==> src/rtl/noc_pkg.sv <==
// Shared NoC definitions: arbiter FSM state encoding and stats counter width.
package noc_pkg;

    typedef enum logic [0:0] {
        IDLE = 1'b0,
        HOLD = 1'b1
    } arb_state_e;

    localparam int STAT_W = 16;

endpackage

==> src/rtl/src_arbiter_if.sv <==
// Requester-side and NoC-port-side flit handshakes of src_arbiter, grouped as one bundle.
interface src_arbiter_if #(
    parameter int WIDTH        = 32,
    parameter int N_ADDR_WIDTH = 4,
    parameter int K            = 4
);
    logic [K-1:0][WIDTH-1:0]        req_data;
    logic [K-1:0][N_ADDR_WIDTH-1:0] req_dest;
    logic [K-1:0]                   req_valid;
    logic [K-1:0]                   req_ready;
    logic [WIDTH-1:0]               out_data;
    logic [N_ADDR_WIDTH-1:0]        out_dest;
    logic                           out_valid;
    logic                           out_ready;

    // Environment side: sources drive flits, the node port drives out_ready.
    modport master (
        output req_data, req_dest, req_valid, out_ready,
        input  req_ready, out_data, out_dest, out_valid
    );

    // Arbiter side.
    modport slave (
        input  req_data, req_dest, req_valid, out_ready,
        output req_ready, out_data, out_dest, out_valid
    );
endinterface

==> src/rtl/src_arbiter_rr_pick.sv <==
// Combinational round-robin selector: first set bit of valid at or above ptr, wrapping to 0.
module rr_pick #(
    parameter int K  = 4,
    parameter int IW = $clog2(K)
) (
    input  logic [K-1:0]  valid,
    input  logic [IW-1:0] ptr,
    output logic [IW-1:0] grant,
    output logic          found
);
    int          idx_i;
    logic [IW-1:0] idx;

    always_comb begin
        grant = '0;
        found = 1'b0;
        idx_i = 0;
        idx   = '0;
        for (int i = 0; i < K; i++) begin
            idx_i = int'(ptr) + i;
            if (idx_i >= K) idx_i = idx_i - K;
            idx = IW'(idx_i);
            if (!found && valid[idx]) begin
                found = 1'b1;
                grant = idx;
            end
        end
    end
endmodule

==> src/rtl/src_arbiter.sv <==
// K-source burst round-robin arbiter feeding one registered NoC node port.
// Optional per-requester grant counters under macro SRC_ARBITER_STATS_EN.
module src_arbiter
    import noc_pkg::*;
#(
    parameter int WIDTH        = 32,
    parameter int N            = 16,
    parameter int N_ADDR_WIDTH = $clog2(N),
    parameter int K            = 4,
    parameter int BURST        = 4
) (
    input  logic              clk,
    input  logic              rst,
    src_arbiter_if.slave      bus
`ifdef SRC_ARBITER_STATS_EN
    ,
    input  logic [$clog2(K)-1:0] stat_sel,
    output logic [STAT_W-1:0]    stat_count
`endif
);
    localparam int IW = $clog2(K);
    localparam int CW = $clog2(BURST + 1);

    if (K < 2 || K > 16 || BURST < 1 || N < 2) begin : g_bad_cfg
        $error("src_arbiter: unsupported parameter set");
    end

    arb_state_e    state;
    logic [IW-1:0] ptr;
    logic [IW-1:0] owner;
    logic [CW-1:0] cnt;

    logic [IW-1:0] rr_grant;
    logic          rr_found;
    logic [IW-1:0] grant;
    logic          grant_ok;
    logic          slot_free;

    function automatic logic [IW-1:0] wrap_inc(input logic [IW-1:0] i);
        if (int'(i) == K - 1) return '0;
        return i + 1'b1;
    endfunction

    rr_pick #(.K(K), .IW(IW)) u_pick (
        .valid (bus.req_valid),
        .ptr   (ptr),
        .grant (rr_grant),
        .found (rr_found)
    );

    // While holding, only the burst owner may be granted; otherwise round-robin.
    always_comb begin
        slot_free = !bus.out_valid || bus.out_ready;
        if (state == HOLD) begin
            grant    = owner;
            grant_ok = bus.req_valid[owner];
        end else begin
            grant    = rr_grant;
            grant_ok = rr_found;
        end
    end

    assign bus.req_ready = (slot_free && grant_ok && !rst) ? (K'(1) << grant) : '0;

    always_ff @(posedge clk) begin
        if (rst) begin
            state         <= IDLE;
            ptr           <= '0;
            owner         <= '0;
            cnt           <= '0;
            bus.out_valid <= 1'b0;
            bus.out_data  <= '0;
            bus.out_dest  <= '0;
        end else if (slot_free) begin
            bus.out_valid <= grant_ok;
            if (grant_ok) begin
                bus.out_data <= bus.req_data[grant];
                bus.out_dest <= bus.req_dest[grant];
            end
            case (state)
                IDLE: begin
                    if (grant_ok) begin
                        owner <= grant;
                        cnt   <= CW'(1);
                        if (BURST > 1) state <= HOLD;
                        else           ptr   <= wrap_inc(grant);
                    end
                end
                HOLD: begin
                    // Burst ends on the BURST-th flit or as soon as the owner goes idle.
                    if (grant_ok) begin
                        cnt <= cnt + 1'b1;
                        if (int'(cnt) + 1 >= BURST) begin
                            state <= IDLE;
                            ptr   <= wrap_inc(owner);
                        end
                    end else begin
                        state <= IDLE;
                        ptr   <= wrap_inc(owner);
                    end
                end
                default: state <= IDLE;
            endcase
        end
    end

`ifdef SRC_ARBITER_STATS_EN
    logic [STAT_W-1:0] grant_cnt [K];
    logic              xfer;

    function automatic logic [STAT_W-1:0] sat_inc(input logic [STAT_W-1:0] v);
        if (&v) return v;
        return v + 1'b1;
    endfunction

    assign xfer = slot_free && grant_ok && !rst;

    always_ff @(posedge clk) begin
        if (rst) begin
            for (int i = 0; i < K; i++) grant_cnt[i] <= '0;
        end else if (xfer) begin
            grant_cnt[grant] <= sat_inc(grant_cnt[grant]);
        end
    end

    assign stat_count = (int'(stat_sel) < K) ? grant_cnt[stat_sel] : '0;
`endif
endmodule

==> src/flat_wrapper.sv <==
// flat-port wrapper written by rule: the top's interface ports become plain ports
module src_arbiter_flat import noc_pkg::*;
#(
    parameter int WIDTH        = 32,
    parameter int N            = 16,
    parameter int N_ADDR_WIDTH = $clog2(N),
    parameter int K            = 4,
    parameter int BURST        = 4
)
  (clk, rst, bus_req_data, bus_req_dest, bus_req_valid, bus_out_ready, bus_req_ready, bus_out_data, bus_out_dest, bus_out_valid);
  src_arbiter_if #(.WIDTH(WIDTH), .N_ADDR_WIDTH(N_ADDR_WIDTH), .K(K)) bus_i ();
  input  logic clk;
  input  logic rst;
  input wire logic [$bits(bus_i.req_data)-1:0] bus_req_data;
  input wire logic [$bits(bus_i.req_dest)-1:0] bus_req_dest;
  input wire logic [$bits(bus_i.req_valid)-1:0] bus_req_valid;
  input wire logic [$bits(bus_i.out_ready)-1:0] bus_out_ready;
  output wire logic [$bits(bus_i.req_ready)-1:0] bus_req_ready;
  output wire logic [$bits(bus_i.out_data)-1:0] bus_out_data;
  output wire logic [$bits(bus_i.out_dest)-1:0] bus_out_dest;
  output wire logic [$bits(bus_i.out_valid)-1:0] bus_out_valid;
  assign bus_i.req_data = bus_req_data;
  assign bus_i.req_dest = bus_req_dest;
  assign bus_i.req_valid = bus_req_valid;
  assign bus_i.out_ready = bus_out_ready;
  assign bus_req_ready = bus_i.req_ready;
  assign bus_out_data = bus_i.out_data;
  assign bus_out_dest = bus_i.out_dest;
  assign bus_out_valid = bus_i.out_valid;
  src_arbiter #(.WIDTH(WIDTH), .N(N), .N_ADDR_WIDTH(N_ADDR_WIDTH), .K(K), .BURST(BURST)) u_core (.clk(clk), .rst(rst), .bus(bus_i));
endmodule
==> config.mk <==
export PLATFORM = asap7
export DESIGN_NAME = src_arbiter_flat
export DESIGN_NICKNAME = d
export VERILOG_FILES = /design/src/rtl/noc_pkg.sv /design/src/rtl/src_arbiter_if.sv /design/src/rtl/src_arbiter_rr_pick.sv /design/src/rtl/src_arbiter.sv /design/src/flat_wrapper.sv
export SDC_FILE = /design/constraint.sdc
export NUM_CORES = 1
export LEC_CHECK = 0
export ABC_AREA = 1
export CORE_MARGIN = 1
export CORE_UTILIZATION = 64
export CORNER = TC
export DETAILED_ROUTE_END_ITERATION = 16
export DONT_BUFFER_PORTS = 1
export HOLD_SLACK_MARGIN = 5.0
export PLACE_DENSITY = 0.83
export REMOVE_ABC_BUFFERS = 1
export SLEW_MARGIN = 40
export SYNTH_ARGS = -nofsm -noshare
export SYNTH_HDL_FRONTEND = slang
export SYNTH_SLANG_ARGS = --single-unit
==> constraint.sdc <==
# times in ps, capacitances in fF
create_clock -name clk -period 382 [get_ports clk]
set_input_delay 57.3 -clock clk [delete_from_list [all_inputs] [get_ports clk]]
set_output_delay 57.3 -clock clk [all_outputs]
set_load 2 [all_outputs]
==> flow_summary_export.csv, run 1 <==
group,metric,value,unit
outcome,status,"complete, but fails checks",
outcome,violations,"setup timing",
layout,final_common_cell,"NAND2x1",
floorplan,ios,192,
layout,area_growth,8.20,%
layout,finalNetCount,747,
grt,grt_max_degree,42,
critical_path,cpMaxStageDelayCell,"DFFHQNx1",
clock_network,cts_buffer_depth,2,
logic_synthesis,syn_avg_cell_area,0.110,um^2
layout,antenna_cells,0,
layout,final_cells,669,
grt,overflow,0,
floorplan,core-area,96.6,um^2
logic_synthesis,synth_seq_cells,45,
critical_path,reg2reg_slack,-9,ps
pwr,pwr_density_cell,14100,nW/um^2
logic_synthesis,yosysTopAreaCell,"NAND2x1",
place,gp_congestion,0.551,
place,dpl_worst_slack,-3.49,ps
place,dp_hpwl,1.06,mm
grt,use_m3,0.225,
clock_network,cts_sinks,45,
grt,grt_busiest_layer,"M2",
critical_path,endpoint_kind,"primary output",
grt,grt.m4_usage,0.0521,
grt,gr-usage-m2,0.247,
route,antenna_left,0,
critical_path,worstPathRequired,325,ps
critical_path,cp_cell_sequence,"BUFx3, BUFx6f, NAND2x2, NAND2x2, NOR2x2, NAND2x1, NOR2x1, NOR2x1, OAI21x1, BUFx10, AND4x1",
floorplan,row_count,36,
floorplan,dieArea,144,um^2
sta,fin_skew,5.23,ps
logic_synthesis,syn_inst,582,
sta,finalHoldViolCount,0,
route,routed_wl,1.42,mm
logic_synthesis,yosysUniqueCellTypes,28,
clock_network,cts_buffers,5,
floorplan,fp.dieH,12.0,um
sta,finalSetupViolations,16,
place,io_buffer_count,0,
route,drt_iter0_markers,83,
sta,period_minus_slack,402,ps
hold_path,hold_class,"input pin to flop",
clock_network,cts.reportedPaths.clkPinSlew,44,ps
pwr,power.leakage,53.4,nW
sta,worst_pin_slew,83.0,ps
floorplan,die_w,12.0,um
route,first_pass_iters,2,
layout,final_cell_mix,"142 x NAND2x1, 109 x AOI21x1, 73 x INVx1",
grt,grt_pass1_wl,2.31,mm
logic_synthesis,synth_top_cell_area_share,0.208,
critical_path,crit_path_max_fanout,5,
critical_path,critPathBufInv,3,
floorplan,start_util,0.661,
place,dp.cells,630,
route,drcViolationCount,0,
sta,drv_slew,0,
grt,grt_pass1_vias,4900,
critical_path,max_stage_delay,64,ps
critical_path,critical_path_class,"flop to primary output",
grt,grt_usage,0.119,
sta,finalWorstSetupSlack,-19.8,ps
route,vias,4854,
pwr,ir_drop,6.39,mV
sta,min_period_over_period,1.05,
logic_synthesis,synth.area.top_cells,"NAND2x1 21%, DFFHQNx1 21%, AOI21x1 20%",
clock_network,h-tree-depth,2,
critical_path,critPathLaunchType,"flop",
sta,relSlewSlack,0.741,
clock_network,cts_tree,"built",
route,routedWlPerCell,2.13,um
job,maxCapViolations,0,
layout,fill_cells,520,
critical_path,worst_path_dominant_cell_family,"simple AND/OR/NAND/NOR gates",
critical_path,worstPathArrival,344,ps
layout,layout-drive-gt1-share,0.179,
logic_synthesis,seq_area_frac_synth,0.206,
sta,fmax,2.49,GHz
logic_synthesis,yosys_warnings,1,
clock_network,insertion_delay,55,ps
logic_synthesis,synth_area,63.8,um^2
route,vias_per_cell,7.26,
sta,rsz0062_at_grt,"yes",
clock_network,ctsRootBufferMaster,"BUFx2",
## per-stage QoR
step            util  area, um^2  power [mW]  hold slack, ps  TNS, ps
2_1_floorplan      -        59.5       0.790            52.0   -12259
3_3_place_gp   0.659        63.6       0.810            59.4        0
3_5_place_dp   0.659        63.6       0.820            60.5    -11.1
4_1_cts        0.697        67.4       0.939            6.48    -52.8
5_1_grt        0.715        69.1        1.01            7.99     -658
6_report       0.715        69.1       0.974            11.5     -108
## sequential cells by signal, summed over array words and instances (netlist names)
name	cells
u_core.cnt	3
u_core.ptr	2
u_core.owner	2
u_core.bus.out_dest	4
u_core.bus.out_valid	1
u_core.state	1
u_core.bus.out_data	32
## final cells by class
| type | count | area [um^2] | area share |
|---|---|---|---|
| Clock buffer | 8 | 0.948 | 0.0137 |
| Multi-Input combinational cell | 423 | 43.7 | 0.632 |
| Inverter | 76 | 3.51 | 0.0509 |
| Timing Repair Buffer | 45 | 5.72 | 0.0827 |
| Sequential cell | 45 | 13.1 | 0.190 |
| Tap cell | 72 | 2.10 | 0.0304 |
## worst reg2reg max path, stage delays in order (launching register included)
cell and delay [ps]:
DFFHQNx1 65, BUFx3 31, NOR2x1 29, NOR2x2 21
BUFx3 22, NOR2x1 11, OAI21x1 22, AOI21x1 17
AOI21x1 20, BUFx3 26, BUFx6f 21, BUFx4 39
NAND2x1 16, AOI21x1 14, NOR2x1 14, AOI21x1 12
## synthesized netlist by cell type (all sizes together)
| cell type | n |
|---|---|
| INV | 76 |
| NAND3 | 1 |
| AOI221 | 1 |
| AND2 | 5 |
| OAI21 | 16 |
| AOI21 | 109 |
| BUF | 38 |
| DFFHQN | 45 |
| OA211 | 2 |
| XNOR2 | 1 |
| XOR2 | 2 |
| NOR2 | 54 |
| NOR3 | 11 |
| NAND2 | 155 |
| OA21 | 17 |
| AO21 | 42 |
| OAI22 | 1 |
| OR3 | 2 |
| AND4 | 4 |
## path summary, 6_finish.rpt
check / start / endpoint / depth (start not counted)
worst max-delay path: u_core.ptr[0] / bus_req_ready[3] / 11
worst min-delay path: bus_req_data[118] / u_core.bus.out_data[22] / 3
worst max register to register: u_core.ptr[0] / u_core.bus.out_data[14] / 15
worst min register to register: u_core.cnt[1] / u_core.cnt[1] / 1
## kinds of logic after synthesis
| logic type | share of synthesized area |
|---|---|
| AOI/OAI and AO/OA | 0.322 |
| xor gates and xnor gates | 0.00754 |
| buffers and inverters | 0.122 |
| DFF | 0.206 |
| and+or+nand+nor | 0.343 |
## per-layer routing
layer / wire length [um] / vias to the layer above
M7: 0 / -
M6: 0 / 0
M5: 125 / 0
M4: 185 / 115
M3: 631 / 386
M2: 482 / 2479
M1: - / 1874
## what timing repair did
item,in CTS,in global routing
setup endpoints to repair,36,43
cloned,2,2
endpoints found under the hold margin,3,0
hold buffers,2,0
pin swaps,20,16
setup buffers,21,4
gates resized for setup,12,24
## power breakdown
group / leakage, nW / switching [mW] / internal, mW
Clock: 1.19 / 0.0452 / 0.0444
Combinational: 42.0 / 0.408 / 0.244
Sequential: 10.2 / 0.0247 / 0.209
Total: 53.4 / 0.478 / 0.497
Note: power is estimated with default switching activity, not from simulation.
==> run 2, diff against run 1 <==
--- a/config.mk
+++ b/config.mk
@@ -11,9 +11,7 @@
 export CORNER = TC
 export DETAILED_ROUTE_END_ITERATION = 16
 export DONT_BUFFER_PORTS = 1
-export HOLD_SLACK_MARGIN = 5.0
 export PLACE_DENSITY = 0.83
-export REMOVE_ABC_BUFFERS = 1
 export SLEW_MARGIN = 40
 export SYNTH_ARGS = -nofsm -noshare
 export SYNTH_HDL_FRONTEND = slang
==> run 2 against run 1 <==
Worst hold slack lost 6.7 ps. Clock power decreased by 26%. Clock-buffer cell count down 2. Critical path type unchanged. Critical endpoint unchanged. Final cell count fell by 0.60%. First-iteration DRC count decreased by 28%. The flow still finishes with violations (setup timing).
==> flow_summary_export.csv, run 2 (same netlist as run 1, synthesis figures left out) <==
group,metric,value,unit
layout,final_common_cell,"NAND2x1",
floorplan,ios,192,
critical_path,critical_path_class,"flop to primary output",
job,maxCapViolations,0,
grt,grt_max_degree,41,
sta,finalSetupViolations,17,
layout,utilization,0.703,
outcome,status,"complete, but fails checks",
layout,finalNetCount,743,
clock_network,cts_tree,"built",
route,first_pass_iters,3,
route,vias,4784,
sta,fin_setup_tns,-186,ps
layout,area_growth,6.33,%
place,dp.cells,638,
layout,reg_top3,"u_core.bus.out_data: 32 flops, u_core.bus.out_dest: 4 flops, u_core.cnt: 3 flops",
layout,largest_reg_flops,32,
sta,min_period_over_period,1.06,
sta,finalWorstSetupSlack,-21.1,ps
place,gp_congestion,0.565,
layout,antenna_cells,0,
sta,fmax,2.48,GHz
clock_network,cts.reportedPaths.clkPinSlew,42,ps
place,io_buffer_count,0,
clock_network,h-tree-depth,2,
sta,rsz0062_at_grt,"yes",
place,dpl_worst_slack,-0.392,ps
route,drcViolationCount,0,
route,drt_iter0_markers,60,
grt,grt_usage,0.119,
grt,grt_pass1_vias,4870,
critical_path,endpoint_kind,"primary output",
route,antenna_left,0,
clock_network,cts_buffer_depth,2,
critical_path,worstPathArrival,346,ps
layout,regMostFlops,"u_core.bus.out_data",
pwr,ir_drop,5.99,mV
layout,layout-drive-gt1-share,0.172,
layout,final_cell_mix,"144 x NAND2x1, 109 x AOI21x1, 73 x INVx1",
clock_network,cts_sinks,45,
floorplan,row_count,36,
route,routed_wl,1.41,mm
grt,grt_pass1_wl,2.29,mm
sta,finalHoldViolCount,0,
critical_path,worstPathRequired,325,ps
sta,worst_pin_slew,120,ps
grt,overflow,0,
route,routedWlPerCell,2.12,um
critical_path,critPathLaunchType,"flop",
pwr,p_total,0.933,mW
place,dp_hpwl,1.13,mm
route,vias_per_cell,7.19,
sta,relSlewSlack,0.624,
pwr,power.leakage,51.4,nW
clock_network,ctsRootBufferMaster,"BUFx2",
sta,period_minus_slack,403,ps
floorplan,core-area,96.6,um^2
hold_path,hold_class,"input pin to flop",
critical_path,crit_path_max_fanout,6,
pwr,pwr_density_cell,13800,nW/um^2
floorplan,dieArea,144,um^2
floorplan,die_w,12.0,um
sta,fin_skew,6.15,ps
logic_synthesis,syn-num-nets,733,
sta,drv_slew,0,
floorplan,fp.dieH,12.0,um
clock_network,cts_buffers,5,
floorplan,start_util,0.661,
outcome,violations,"setup timing",
clock_network,insertion_delay,57,ps
layout,final_cells,665,
==> run 2: critical path, stage by stage (launching register included) <==
cell and delay [ps]:
DFFHQNx1 67, BUFx6f 30, BUFx6f 22, AND2x4 18, OAI21x1 17, NAND2x1 18
NOR2x1 20, NOR2x1 16, OAI21x1 19, BUFx6f 21, AND4x1 39
==> run 2: through the flow <==
| step | hold WS (ps) | area [um^2] |
|---|---|---|
| floorplan | 60.4 | 63.8 |
| global placement | 58.6 | 64.2 |
| detailed placement | 58.2 | 64.2 |
| CTS | 1.30 | 67.1 |
| global route | 0.816 | 67.9 |
| finish | 4.78 | 67.9 |
==> run 2: path summary, 6_finish.rpt <==
check                                          endpoint  cells after the start                    from  slack, ps
worst max register to register   u_core.bus.out_data[1]                     15           u_core.ptr[0]        -11
worst min-delay path            u_core.bus.out_data[29]                      2                     rst          5
worst max-delay path                   bus_req_ready[3]                     10           u_core.ptr[0]        -21
worst min register to register   u_core.bus.out_dest[0]                      2  u_core.bus.out_dest[0]         64
==> run 2: routing by layer <==
layer / GRT usage / wire length [um]
M2: 0.234 / 448
M3: 0.242 / 657
M4: 0.0424 / 178
M5: 0.0600 / 127
M6: 0 / 0
M7: 0 / 0
==> run 2: area by class of cell <==
type	instances	area (um^2)
well taps	72	2.10
clock buffers	6	0.437
multi-input cells	423	43.7
flip-flops and latches	45	13.1
inverters	76	3.48
clock inverters	2	0.175
repair buffers	41	4.83
fillers	517	28.7
==> run 2: where the power goes <==
group | internal (mW) | switching [mW]
Combinational | 0.231 | 0.402
Clock | 0.0188 | 0.0476
Sequential | 0.209 | 0.0251
==> run 2: timing repair <==
item | CTS | global route
gates cloned | 1 | 1
resized for setup | 17 | 17
endpoints found under the hold margin | 3 | 0
setup endpoints to repair | 6 | 43
pin swaps | 21 | 15
setup buffers | 16 | 0
hold buffers | 1 | 0
==> run 3, diff against run 2 <==
--- a/config.mk
+++ b/config.mk
@@ -12,6 +12,7 @@
 export DETAILED_ROUTE_END_ITERATION = 16
 export DONT_BUFFER_PORTS = 1
 export PLACE_DENSITY = 0.83
+export SKIP_CTS_REPAIR_TIMING = 1
 export SLEW_MARGIN = 40
 export SYNTH_ARGS = -nofsm -noshare
 export SYNTH_HDL_FRONTEND = slang
==> run 3 against run 2 <==
The run ends with hold timing, setup timing unresolved. Sequential share of layout area up 0.071 points. Critical endpoint unchanged. Worst hold slack got worse by 9.1 ps. Global-route usage shrank 0.33 points. Critical path type unchanged.
==> flow_summary_export.csv, run 3 (same netlist as run 1, synthesis figures left out) <==
group,metric,value,unit
clock_network,ctsRootBufferMaster,"BUFx2",
logic_synthesis,syn-num-nets,733,
layout,largest_reg_flops,32,
route,drt_iter0_markers,53,
critical_path,worstPathArrival,349,ps
floorplan,ios,192,
sta,fmax,2.46,GHz
sta,relSlewSlack,0.656,
grt,grt_usage,0.115,
route,antenna_left,0,
grt,grt_max_degree,42,
sta,hold_slack,-4.37,ps
pwr,seqPwrFrac,0.251,
sta,finalSetupViolations,10,
clock_network,h-tree-depth,2,
sta,finalHoldViolCount,2,
floorplan,core-area,96.6,um^2
critical_path,critPathLaunchType,"flop",
job,maxCapViolations,0,
clock_network,cts_buffer_depth,2,
hold_path,hold_class,"input pin to flop",
critical_path,crit_path_max_fanout,7,
sta,finalWorstSetupSlack,-23.9,ps
pwr,p_clk_frac,0.071,
floorplan,die_w,12.0,um
outcome,violations,"hold timing, setup timing",
pwr,power.leakage,51.4,nW
route,first_pass_iters,4,
sta,fin_skew,6.03,ps
sta,period_minus_slack,406,ps
place,dp_hpwl,1.13,mm
clock_network,cts_sinks,45,
layout,utilization,0.700,
place,dp.cells,638,
layout,final_cells,664,
layout,reg_top3,"u_core.bus.out_data: 32 flops, u_core.bus.out_dest: 4 flops, u_core.cnt: 3 flops",
pwr,p_int,0.457,mW
floorplan,start_util,0.661,
sta,worst_pin_slew,110,ps
layout,antenna_cells,0,
sta,min_period_over_period,1.06,
route,routedWlPerCell,2.13,um
route,routed_wl,1.42,mm
pwr,pwr_density_cell,13700,nW/um^2
clock_network,cts.reportedPaths.clkPinSlew,42,ps
sta,rsz0062_at_grt,"yes",
critical_path,endpoint_kind,"primary output",
pwr,p_sw,0.473,mW
clock_network,insertion_delay,57,ps
route,vias,4763,
critical_path,critical_path_class,"flop to primary output",
floorplan,fp.dieH,12.0,um
pwr,combPwrFrac,0.677,
layout,regMostFlops,"u_core.bus.out_data",
floorplan,dieArea,144,um^2
place,io_buffer_count,0,
pwr,ir_drop,5.87,mV
critical_path,r2r_cells,16,
floorplan,row_count,36,
layout,final_cell_mix,"149 x NAND2x1, 109 x AOI21x1, 73 x INVx1",
pwr,swShare,0.508,
grt,overflow,0,
sta,drv_slew,0,
route,vias_per_cell,7.17,
critical_path,worstPathRequired,325,ps
layout,layout-drive-gt1-share,0.160,
place,dpl_worst_slack,-0.392,ps
grt,grt_pass1_wl,2.22,mm
pwr,p_total,0.930,mW
layout,final_common_cell,"NAND2x1",
layout,finalNetCount,742,
grt,grt_pass1_vias,4751,
place,gp_congestion,0.565,
layout,area_growth,5.94,%
clock_network,cts_tree,"built",
route,drcViolationCount,0,
hold_path,hold_depth,1,
clock_network,cts_buffers,5,
outcome,status,"complete, but fails checks",
==> run 3: power by group through the flow <==
stage	Clock [mW]	Combinational [mW]	Sequential [mW]
after floorplan	0	0.567	0.235
after global placement	0	0.586	0.240
after detailed placement	0	0.596	0.241
after CTS	0.0671	0.596	0.234
after global routing	0.0707	0.660	0.236
final	0.0664	0.630	0.234
==> run 3: cell type report <==
class                   instances  area (um^2)
clock buffers                   6        0.437
clock inverters                 2        0.175
fillers                       512         28.9
inverters                      76         3.46
multi-input cells             424         43.5
flip-flops and latches         45         13.1
well taps                      72         2.10
repair buffers                 39         4.87
==> run 3: final timing paths <==
| check | startpoint | to | slack (ps) |
|---|---|---|---|
| setup / recovery | u_core.ptr[0] | bus_req_ready[3] | -24 |
| hold / removal | rst | u_core.cnt[2] | -4 |
| setup reg to reg | u_core.ptr[0] | u_core.bus.out_data[19] | -5 |
| hold reg to reg | u_core.bus.out_dest[0] | u_core.bus.out_dest[0] | 64 |
==> run 3: metal layers <==
metal / global-route usage / wire length, um / up-vias
M6: 0 / 0 / 0
M1: - / - / 1865
M5: 0.0595 / 122 / 0
M7: 0 / 0 / -
M3: 0.231 / 665 / 315
M4: 0.0429 / 163 / 113
M2: 0.231 / 466 / 2470
==> run 3: worst max-delay path: stages (launching register included) <==
cell	delay (ps)
DFFHQNx1	66
BUFx6f	28
INVx6	16
NAND2x2	16
NAND2x1	18
NOR2x2	19
NAND2x1	13
NOR2x1	18
NOR2x1	18
OAI21x1	20
BUFx6f	21
AND4x1	36
==> run 3: stage by stage <==
stage / area [um^2] / setup TNS (ps)
2_1_floorplan: 63.8 / 0
3_3_place_gp: 64.2 / 0
3_5_place_dp: 64.2 / -0.392
4_1_cts: 64.9 / -194
5_1_grt: 67.6 / -247
6_report: 67.6 / -106
